`config.mk`:
```
export PLATFORM = ihp-sg13g2
export DESIGN_NAME = ofmap_collector
export DESIGN_NICKNAME = d
export VERILOG_FILES = /design/src/rtl/ofmap_collector.sv
export SDC_FILE = /design/constraint.sdc
export NUM_CORES = 1
export LEC_CHECK = 0
export ABC_CLOCK_PERIOD_IN_PS = 2150
export BUFFER_PORTS_ARGS = -buffer_cell sg13g2_buf_2
export CAP_MARGIN = 20
export CORE_MARGIN = 18
export CORE_UTILIZATION = 50
export CTS_BUF_LIST = sg13g2_buf_8
export DETAILED_ROUTE_END_ITERATION = 7
export PLACE_DENSITY = 0.72
export SYNTH_ARGS = -nofsm -noshare
export SYNTH_HDL_FRONTEND = slang
export SYNTH_SLANG_ARGS = --single-unit
```
`constraint.sdc`:
```
create_clock -name clk -period 2.15 [get_ports clk]
set_input_delay 0.215 -clock clk [delete_from_list [all_inputs] [get_ports clk]]
set_output_delay 0.215 -clock clk [all_outputs]
set_load 0.01 [all_outputs]
```
`src/rtl/ofmap_collector.sv`:
```
`default_nettype none
// ============================================================================
// Module   : ofmap_collector
// Brief    : Final-psum result sink; fills an output feature map, flags done,
//            then serves random-access reads. Optional macro: OFMAP_SPIKE_EN.
// Revision : 1.0
// ============================================================================
module ofmap_collector #(
    parameter int                    WIDTH_PKT  = 32,
    parameter int                    WIDTH_DATA = 13,
    parameter int                    ADDR_W     = 8,
    parameter int                    NUM_OUT    = 63,
    parameter logic [4:0]            MEM_Y      = 5'd3,
    parameter logic [2:0]            MEM_X      = 3'd2,
    parameter logic [WIDTH_DATA-1:0] THRESH     = 13'd64
) (
    input  logic                  clk,
    input  logic                  rst_n,
    input  logic                  pkt_valid,
    output logic                  pkt_ready,
    input  logic [WIDTH_PKT-1:0]  pkt_data,
    input  logic                  clear,
    input  logic                  rd_req,
    input  logic [ADDR_W-1:0]     rd_addr,
    output logic                  rd_valid,
    output logic [WIDTH_DATA-1:0] rd_data,
    output logic                  done,
    output logic [7:0]            err_cnt,
    output logic [7:0]            dup_cnt
`ifdef OFMAP_SPIKE_EN
    ,
    output logic                  rd_spike,
    output logic [ADDR_W:0]       spike_cnt
`endif
);

    localparam logic [0:0]      S_COLLECT  = 1'b0;
    localparam logic [0:0]      S_DONE     = 1'b1;
    localparam logic [2:0]      TYPE_FINAL = 3'b011;
    localparam int              IDX_W      = (NUM_OUT > 1) ? $clog2(NUM_OUT) : 1;
    localparam logic [ADDR_W:0] NUM_OUT_C  = (ADDR_W+1)'(NUM_OUT);
    localparam logic [ADDR_W:0] LAST_C     = (ADDR_W+1)'(NUM_OUT - 1);
    localparam logic [7:0]      CNT_MAX    = 8'hFF;

    logic [2:0]            pkt_type;
    logic [4:0]            pkt_dst_y;
    logic [2:0]            pkt_dst_x;
    logic [ADDR_W-1:0]     pkt_addr;
    logic [WIDTH_DATA-1:0] pkt_val;
    logic [IDX_W-1:0]      pkt_idx;
    logic [IDX_W-1:0]      rd_idx;
    logic                  pkt_fire;
    logic                  pkt_good;
    logic                  pkt_first;
    logic                  pkt_dup;
    logic                  pkt_bad;
    logic                  rd_fire;
    logic                  rd_in_range;
    logic [WIDTH_DATA-1:0] wr_data;

    logic [0:0]            state_q,    state_d;
    logic [NUM_OUT-1:0]    fill_q,     fill_d;
    logic [ADDR_W:0]       recv_cnt_q, recv_cnt_d;
    logic                  rd_valid_q, rd_valid_d;
    logic [WIDTH_DATA-1:0] rd_data_q,  rd_data_d;
    logic [7:0]            err_cnt_q,  err_cnt_d;
    logic [7:0]            dup_cnt_q,  dup_cnt_d;

    // Result storage is deliberately unreset; the fill bits decide validity.
    logic [WIDTH_DATA-1:0] mem_q [NUM_OUT];

    assign pkt_type  = pkt_data[WIDTH_PKT-1 -: 3];
    assign pkt_dst_y = pkt_data[WIDTH_PKT-4 -: 5];
    assign pkt_dst_x = pkt_data[WIDTH_PKT-9 -: 3];
    assign pkt_addr  = pkt_data[WIDTH_DATA +: ADDR_W];
    assign pkt_val   = pkt_data[WIDTH_DATA-1:0];
    assign pkt_idx   = pkt_addr[IDX_W-1:0];
    assign rd_idx    = rd_addr[IDX_W-1:0];

    assign pkt_ready   = (state_q == S_COLLECT) && !clear;
    assign pkt_fire    = pkt_valid && pkt_ready;
    assign pkt_good    = (pkt_type == TYPE_FINAL) && (pkt_dst_y == MEM_Y) &&
                         (pkt_dst_x == MEM_X) && ({1'b0, pkt_addr} < NUM_OUT_C);
    // Fill bit lookup is only meaningful once the address passed the range check.
    assign pkt_first   = pkt_fire && pkt_good && !fill_q[pkt_idx];
    assign pkt_dup     = pkt_fire && pkt_good &&  fill_q[pkt_idx];
    assign pkt_bad     = pkt_fire && !pkt_good;
    assign rd_fire     = (state_q == S_DONE) && rd_req && !clear;
    assign rd_in_range = ({1'b0, rd_addr} < NUM_OUT_C);

`ifdef OFMAP_SPIKE_EN
    logic [NUM_OUT-1:0] spike_q,     spike_d;
    logic [ADDR_W:0]    spike_cnt_q, spike_cnt_d;
    logic               rd_spike_q,  rd_spike_d;
    logic               over_thresh;

    assign over_thresh = (pkt_val >= THRESH);
    assign wr_data     = over_thresh ? (pkt_val - THRESH) : pkt_val;

    always_comb begin
        spike_d     = spike_q;
        spike_cnt_d = spike_cnt_q;
        rd_spike_d  = rd_spike_q;
        if (clear) begin
            spike_d     = '0;
            spike_cnt_d = '0;
        end else begin
            if (pkt_first) begin
                spike_d[pkt_idx] = over_thresh;
                if (over_thresh) begin
                    spike_cnt_d = spike_cnt_q + 1'b1;
                end
            end
            if (rd_fire) begin
                rd_spike_d = rd_in_range && spike_q[rd_idx];
            end
        end
    end

    always_ff @(posedge clk or negedge rst_n) begin
        if (!rst_n) begin
            spike_q     <= '0;
            spike_cnt_q <= '0;
            rd_spike_q  <= 1'b0;
        end else begin
            spike_q     <= spike_d;
            spike_cnt_q <= spike_cnt_d;
            rd_spike_q  <= rd_spike_d;
        end
    end

    assign rd_spike  = rd_spike_q;
    assign spike_cnt = spike_cnt_q;
`else
    logic unused_thresh;

    assign wr_data       = pkt_val;
    assign unused_thresh = ^THRESH;
`endif

    always_comb begin
        state_d    = state_q;
        fill_d     = fill_q;
        recv_cnt_d = recv_cnt_q;
        rd_valid_d = 1'b0;
        rd_data_d  = rd_data_q;
        err_cnt_d  = err_cnt_q;
        dup_cnt_d  = dup_cnt_q;
        if (clear) begin
            state_d    = S_COLLECT;
            fill_d     = '0;
            recv_cnt_d = '0;
            err_cnt_d  = '0;
            dup_cnt_d  = '0;
        end else begin
            if (pkt_first) begin
                fill_d[pkt_idx] = 1'b1;
                recv_cnt_d      = recv_cnt_q + 1'b1;
                if (recv_cnt_q == LAST_C) begin
                    state_d = S_DONE;
                end
            end
            if (pkt_dup && (dup_cnt_q != CNT_MAX)) begin
                dup_cnt_d = dup_cnt_q + 8'd1;
            end
            if (pkt_bad && (err_cnt_q != CNT_MAX)) begin
                err_cnt_d = err_cnt_q + 8'd1;
            end
            if (rd_fire) begin
                rd_valid_d = 1'b1;
                rd_data_d  = rd_in_range ? mem_q[rd_idx] : '0;
            end
        end
    end

    always_ff @(posedge clk or negedge rst_n) begin
        if (!rst_n) begin
            state_q    <= S_COLLECT;
            fill_q     <= '0;
            recv_cnt_q <= '0;
            rd_valid_q <= 1'b0;
            rd_data_q  <= '0;
            err_cnt_q  <= '0;
            dup_cnt_q  <= '0;
        end else begin
            state_q    <= state_d;
            fill_q     <= fill_d;
            recv_cnt_q <= recv_cnt_d;
            rd_valid_q <= rd_valid_d;
            rd_data_q  <= rd_data_d;
            err_cnt_q  <= err_cnt_d;
            dup_cnt_q  <= dup_cnt_d;
        end
    end

    always_ff @(posedge clk) begin
        if (pkt_first) begin
            mem_q[pkt_idx] <= wr_data;
        end
    end

    assign done     = (state_q == S_DONE);
    assign rd_valid = rd_valid_q;
    assign rd_data  = rd_data_q;
    assign err_cnt  = err_cnt_q;
    assign dup_cnt  = dup_cnt_q;

endmodule
`default_nettype wire

```
==> flow_summary.json, run 1 <==
{
  "min_delay_worst_endpoint": "mem_q[26][6]$_DFFE_PP_",
  "final_common_cell": "dfrbpq_1",
  "clk_pin_slew_worst_paths_ps": 30,
  "globalplace.congestion": 0.4697,
  "grt.total_usage_pct": 9.966,
  "worst-slew-pin-transition_ps": 449.3,
  "dp_hpwl_um": 117400,
  "dpl_cell_area_mm2": 0.08930,
  "final_cell_mix": "922 x dfrbpq_1, 891 x mux2_1, 819 x tiehi",
  "clkSinkCount": 922,
  "postSynthCellCount": 2962,
  "path_cells": "mux2_1 > mux4_1 > a21o_1 > a221oi_1 > and4_2 > buf_8 > buf_2 > nand4_1 > buf_4 > buf_8 > mux2_1",
  "power_w": 0.03519,
  "insertion_delay_ps": 460,
  "whs_path_depth": 2,
  "die_area_mm2": 0.1930,
  "fin_crit_ps": 2074,
  "yosysWarnings": 1,
  "postLayoutCellArea_mm2": 0.09353,
  "drv_fanout": 1,
  "min_from": "pkt_data[6]",
  "status": "finished with violations",
  "overflow": 0,
  "layout.area.seq_mm2": 0.04517,
  "first_global_vias": 28110,
  "initialDrtViolationCount": 1263,
  "drc": 0,
  "die_y_um": 439.3,
  "yosysSeqAreaShare_pct": 55.54,
  "port_buffers": 76,
  "cp-end-kind": "flip-flop",
  "drtAntennaViolNets": 0,
  "required_ps": 2470,
  "ir_drop_v": 0.007444,
  "r2r_cells": 11,
  "io_pins": 77,
  "num-fill-cells": 7779,
  "finalMaxSlewViolations": 0,
  "slew_headroom_pct": 82.08,
  "start_kind": "flip-flop",
  "avgRoutedWirePerCell_um": 35.57,
  "cp_num_buf_inv": 4,
  "arrival_ps": 2390,
  "routed_wl_um": 151300,
  "grt_max_degree": 17,
  "p_leak_nw": 4873,
  "r2r-start": "fill_q[4]$_DFFE_PN0P_",
  "die_w_um": 439.3,
  "start_util_pct": 50.40,
  "rrSetupSlack_ps": 80,
  "cpPeakStageDelay_ps": 280,
  "critPathTopFamily": "simple AND/OR/NAND/NOR gates",
  "violations": "max-fanout violations",
  "rows": 106,
  "cts-buffers-inserted": 165,
  "tritoncts": "built",
  "fp.coreArea_mm2": 0.1614,
  "drive_above_1_share_pct": 12.49,
  "via_count": 25990,
  "rr_endpoint": "mem_q[42][5]$_DFFE_PP_",
  "cpMaxStageDelayCell": "and4_2",
  "critPathKind": "flip-flop to flip-flop",
  "critPathMaxFanout": 8,
  "ys.flop_type": "dfrbpq_1",
  "cap_violations": 0,
  "syn2layout_area_growth_pct": 15.00,
  "nWellTaps": 0,
  "antenna_found_initial": 1,
  "rsz0062_at_grt": "false",
  "skew_ps": 19.97,
  "post-cts-setup-buffers": 0,
  "antennaDiodeCount": 0,
  "grt_pass1_wl_um": 222500,
  "drtPass1Iterations": 5,
  "synth.ff_latch_count": 922,
  "synth_cell_types": 34,
  "avgSynthCellArea_um2": 27.46,
  "powerDensity_mw_per_mm2": 376.3,
  "cts.htree.levels": 5,
  "fmax_mhz": 482.2,
  "cts_root_buffer": "buf_8",
  "period_share_pct": 96.47,
  "netlist_area_mm2": 0.08133,
  "via_per_inst": 6.112,
  "nNetsFinal": 4286,
  "setup_violations": 0,
  "multi_input_area_mm2": 0.02989,
  "min_path_type": "input pin to flip-flop",
  "finalHoldViolCount": 0,
  "clock_path_buffers": 4
}
flip-flops by register name, indices dropped and copies added (netlist names):
signal,flops
dup_cnt,8
rd_data,13
done,1
err_cnt,8
rd_valid,1
fill_q,63
mem_q,819
recv_cnt_q,9
layer usage:
metal / GRT usage (%) / wire [um] / up-vias
Metal5: 0 / 138 / -
Metal4: 0.2877 / 3066 / 10
Metal3: 16.64 / 69290 / 384
Metal2: 23.60 / 78770 / 12020
Metal1: - / - / 13580
stage by stage:
| stage | setup WS [ps] | hold slack (ps) | instances | setup TNS, ps | utilization (%) |
|---|---|---|---|---|---|
| finish | 75.96 | 57.98 | 4252 | 0 | 57.96 |
| global route | 2.212 | 1.162 | 4252 | 0 | 57.96 |
| CTS | 97.10 | 16.35 | 4252 | 0 | 57.96 |
| detailed placement | -180.7 | 282.8 | 4072 | -87600 | 55.34 |
| global placement | -151.5 | 279.8 | 4072 | -60690 | 55.34 |
| floorplan | 272.2 | 268.0 | 3780 | 0 | - |
worst register-to-register path, delay by kind of cell (launching register included):
family,cells,stage delay [ps]
and+or+nand+nor,2,500
buffers and inverters,4,490
muxes,3,440
AOI/OAI and AO/OA,2,300
DFF,1,210
cell families after synthesis:
| group | count (synthesis) | share of synthesized area [%] |
|---|---|---|
| AO/OA/AOI/OAI | 157 | 1.811 |
| other | 1 | 0.008924 |
| AND/OR/NAND/NOR | 286 | 3.550 |
| buffers and inverters | 455 | 7.704 |
| XOR/XNOR | 7 | 0.1249 |
| flip-flops | 922 | 55.54 |
| multiplexers | 1134 | 31.26 |
cell type report:
| cell class | instances | share of cell area [%] |
|---|---|---|
| clock buffer | 177 | 4.464 |
| tie | 819 | 6.355 |
| multi-input combinational | 1584 | 31.96 |
| timing repair buffer | 667 | 8.431 |
| inverter | 82 | 0.4811 |
| clock inverter | 1 | 0.01940 |
| sequential | 922 | 48.29 |
Yosys cell counts (all sizes together) (5+ instances only):
| cell | number | area (um^2) |
|---|---|---|
| dfrbpq | 922 | 45170 |
| mux2 | 891 | 16170 |
| buf | 373 | 5815 |
| mux4 | 243 | 9259 |
| a21oi | 97 | 880.0 |
| inv | 82 | 450.0 |
| nand4 | 76 | 827.4 |
| o21ai | 41 | 372.0 |
| nor2b | 40 | 362.9 |
| and4 | 37 | 537.1 |
| nand2 | 33 | 239.5 |
| nor2 | 27 | 196.0 |
| and2 | 19 | 172.4 |
| nand3 | 17 | 154.2 |
| a22oi | 12 | 130.2 |
| nor3 | 10 | 90.72 |
| nand2b | 9 | 81.65 |
| nor4 | 7 | 87.09 |
| a21o | 6 | 76.20 |
| xor2 | 5 | 72.58 |
repair_timing:
| action | 4_1_cts | 5_1_grt |
|---|---|---|
| gates resized for setup | 0 | 1 |
| hold endpoints to repair | 6 | 0 |
| endpoints found under the setup margin | 0 | 8 |
| hold buffers | 2 | 0 |
how the worst max path moves through the flow:
stage | from | to | slack (ps) | cells past startpoint
6_report | fill_q[4]$_DFFE_PN0P_ | mem_q[42][5]$_DFFE_PP_ | 80 | 11
5_1_grt | fill_q[34]$_DFFE_PN0P_ | mem_q[12][5]$_DFFE_PP_ | 2 | 11
3_5_place_dp | pkt_data[13] | mem_q[12][5]$_DFFE_PP_ | -180 | 13
4_1_cts | fill_q[34]$_DFFE_PN0P_ | mem_q[12][5]$_DFFE_PP_ | 100 | 11
3_3_place_gp | pkt_data[13] | mem_q[1][8]$_DFFE_PP_ | -150 | 13
2_1_floorplan | pkt_data[13] | mem_q[60][10]$_DFFE_PP_ | 270 | 12
where the power goes:
| part | internal, W | total (W) | switching [W] |
|---|---|---|---|
| combinational | 0.000664 | 0.00143 | 0.000761 |
| clock | 0.00608 | 0.0106 | 0.00449 |
| sequential | 0.0232 | 0.0232 | 0.00000524 |
No activity file was read; power rests on OpenSTA's default activity.
==> run 2, diff against run 1 <==
MAX_ROUTING_LAYER = Metal4   (was unset)
==> flow_summary.json, run 2 (synthesis results as in run 1) <==
{
  "p_leak_nw": 4873,
  "critPathMaxFanout": 5,
  "num-fill-cells": 7779,
  "period_share_pct": 96.07,
  "slew_headroom_pct": 82.28,
  "fp.coreArea_mm2": 0.1614,
  "io_pins": 77,
  "overflow": 0,
  "via_per_inst": 6.109,
  "grt_max_degree": 17,
  "arrival_ps": 2390,
  "cap_violations": 0,
  "nNetsFinal": 4286,
  "tritoncts": "built",
  "rsz0062_at_grt": "false",
  "postLayoutCellArea_mm2": 0.09353,
  "port_buffers": 76,
  "start_kind": "flip-flop",
  "largest_reg_flops": 819,
  "clkSinkCount": 922,
  "clk_pin_slew_worst_paths_ps": 30,
  "final_common_cell": "dfrbpq_1",
  "via_count": 25980,
  "fin_ws_ps": 84.41,
  "nWellTaps": 0,
  "wl_metal4_um": 3644,
  "fin_crit_ps": 2066,
  "cpPeakStageDelay_ps": 280,
  "grt.total_usage_pct": 13.76,
  "ir_drop_v": 0.007447,
  "initialDrtViolationCount": 1306,
  "start_util_pct": 50.40,
  "cp-end-kind": "flip-flop",
  "first_global_vias": 28310,
  "grt_pass1_wl_um": 223000,
  "clock_path_buffers": 4,
  "syn2layout_area_growth_pct": 15.00,
  "cp_num_buf_inv": 4,
  "die_area_mm2": 0.1930,
  "violations": "max-fanout violations",
  "rrSetupSlack_ps": 80,
  "cts_root_buffer": "buf_8",
  "cpMaxStageDelayCell": "and4_2",
  "r2r-start": "fill_q[4]$_DFFE_PN0P_",
  "fmax_mhz": 484.1,
  "drive_above_1_share_pct": 12.49,
  "finalMaxSlewViolations": 0,
  "min_delay_worst_endpoint": "mem_q[26][6]$_DFFE_PP_",
  "cts.htree.levels": 5,
  "place_inst": 4072,
  "finalHoldViolCount": 0,
  "drt-metal2-wl_um": 78260,
  "routed_wl_um": 151200,
  "worst-slew-pin-transition_ps": 444.2,
  "rows": 106,
  "r2r_cells": 11,
  "antennaDiodeCount": 0,
  "avgRoutedWirePerCell_um": 35.55,
  "routed-wl-metal3_um": 69260,
  "cts-buffers-inserted": 165,
  "drtAntennaViolNets": 0,
  "dp_hpwl_um": 117400,
  "whs_path_depth": 2,
  "min_from": "pkt_data[6]",
  "fin_util_pct": 57.96,
  "powerDensity_mw_per_mm2": 376.3,
  "regMostFlops": "mem_q",
  "critPathTopFamily": "buffers and inverters",
  "path_cells": "mux2_1 > mux4_1 > a21o_1 > a221oi_1 > and4_2 > buf_1 > buf_1 > nand4_1 > buf_4 > buf_4 > mux2_1",
  "insertion_delay_ps": 460,
  "drv_fanout": 1,
  "drtPass1Iterations": 5,
  "instances_no_fill": 4252,
  "drc": 0,
  "final_cell_mix": "922 x dfrbpq_1, 891 x mux2_1, 819 x tiehi",
  "antenna_found_initial": 2,
  "post-cts-setup-buffers": 0,
  "die_w_um": 439.3,
  "dpl_cell_area_mm2": 0.08930,
  "critPathKind": "flip-flop to flip-flop",
  "rr_endpoint": "mem_q[12][5]$_DFFE_PP_",
  "skew_ps": 18.40,
  "place_ws_ps": -180.7,
  "setup_violations": 0,
  "required_ps": 2480,
  "die_y_um": 439.3,
  "globalplace.congestion": 0.5769,
  "status": "finished with violations",
  "min_path_type": "input pin to flip-flop"
}
==> run 2: cell counts in the layout (fill, tap and decap cells not counted) <==
Identical to the previous run, type by type.
==> run 2: area by class of cell <==
type | count | area (um^2) | share of cell area (%)
Inverter | 82 | 450.0 | 0.4811
Clock inverter | 1 | 18.14 | 0.01940
Clock buffer | 177 | 4175 | 4.464
Tie cell | 819 | 5944 | 6.355
Timing Repair Buffer | 667 | 7885 | 8.431
Sequential cell | 922 | 45170 | 48.29
Multi-Input combinational cell | 1584 | 29890 | 31.96
==> run 2: per-layer routing <==
layer	global-route usage [%]	vias to the layer above	share of wire (%)
Metal1	-	13590	-
Metal2	23.58	11990	52
Metal3	16.62	402	46
Metal4	0.3521	0	2.4
Metal5	-	-	0
==> run 2: worst max-delay path by stage <==
stage	cells past startpoint	start	end	slack, ps
floorplan	12	pkt_data[13]	mem_q[60][10]$_DFFE_PP_	270
global placement	13	pkt_data[13]	mem_q[1][8]$_DFFE_PP_	-150
detailed placement	13	pkt_data[13]	mem_q[12][5]$_DFFE_PP_	-180
CTS	11	fill_q[34]$_DFFE_PN0P_	mem_q[12][5]$_DFFE_PP_	100
global route	11	fill_q[34]$_DFFE_PN0P_	mem_q[12][5]$_DFFE_PP_	2
finish	11	fill_q[4]$_DFFE_PN0P_	mem_q[12][5]$_DFFE_PP_	80
==> run 2: repair_timing <==
action	CTS	global route
endpoints found under the setup margin	0	8
endpoints found under the hold margin	6	0
resized for setup	0	1
hold buffers	2	0
==> run 2: stage by stage <==
step | power [W] | hold WS [ps] | TNS, ps
floorplan | 0.02444 | 268.0 | 0
global placement | 0.02483 | 279.8 | -60690
detailed placement | 0.02484 | 282.8 | -87600
CTS | 0.03521 | 16.35 | 0
global route | 0.03595 | 1.158 | 0
finish | 0.03519 | 62.33 | 0
==> run 2: worst reg2reg max path: cells and delay by family (launching register included) <==
kind,cells,stage delay (ps)
buf+inv,4,540
simple gates,2,450
mux,3,450
compound gates,2,300
flops,1,210
==> run 2: where the power goes <==
group          internal (W)  switching [W]  total, W
Combinational      0.000664       0.000760   0.00142
Clock               0.00608        0.00449    0.0106
Sequential           0.0232     0.00000524    0.0232
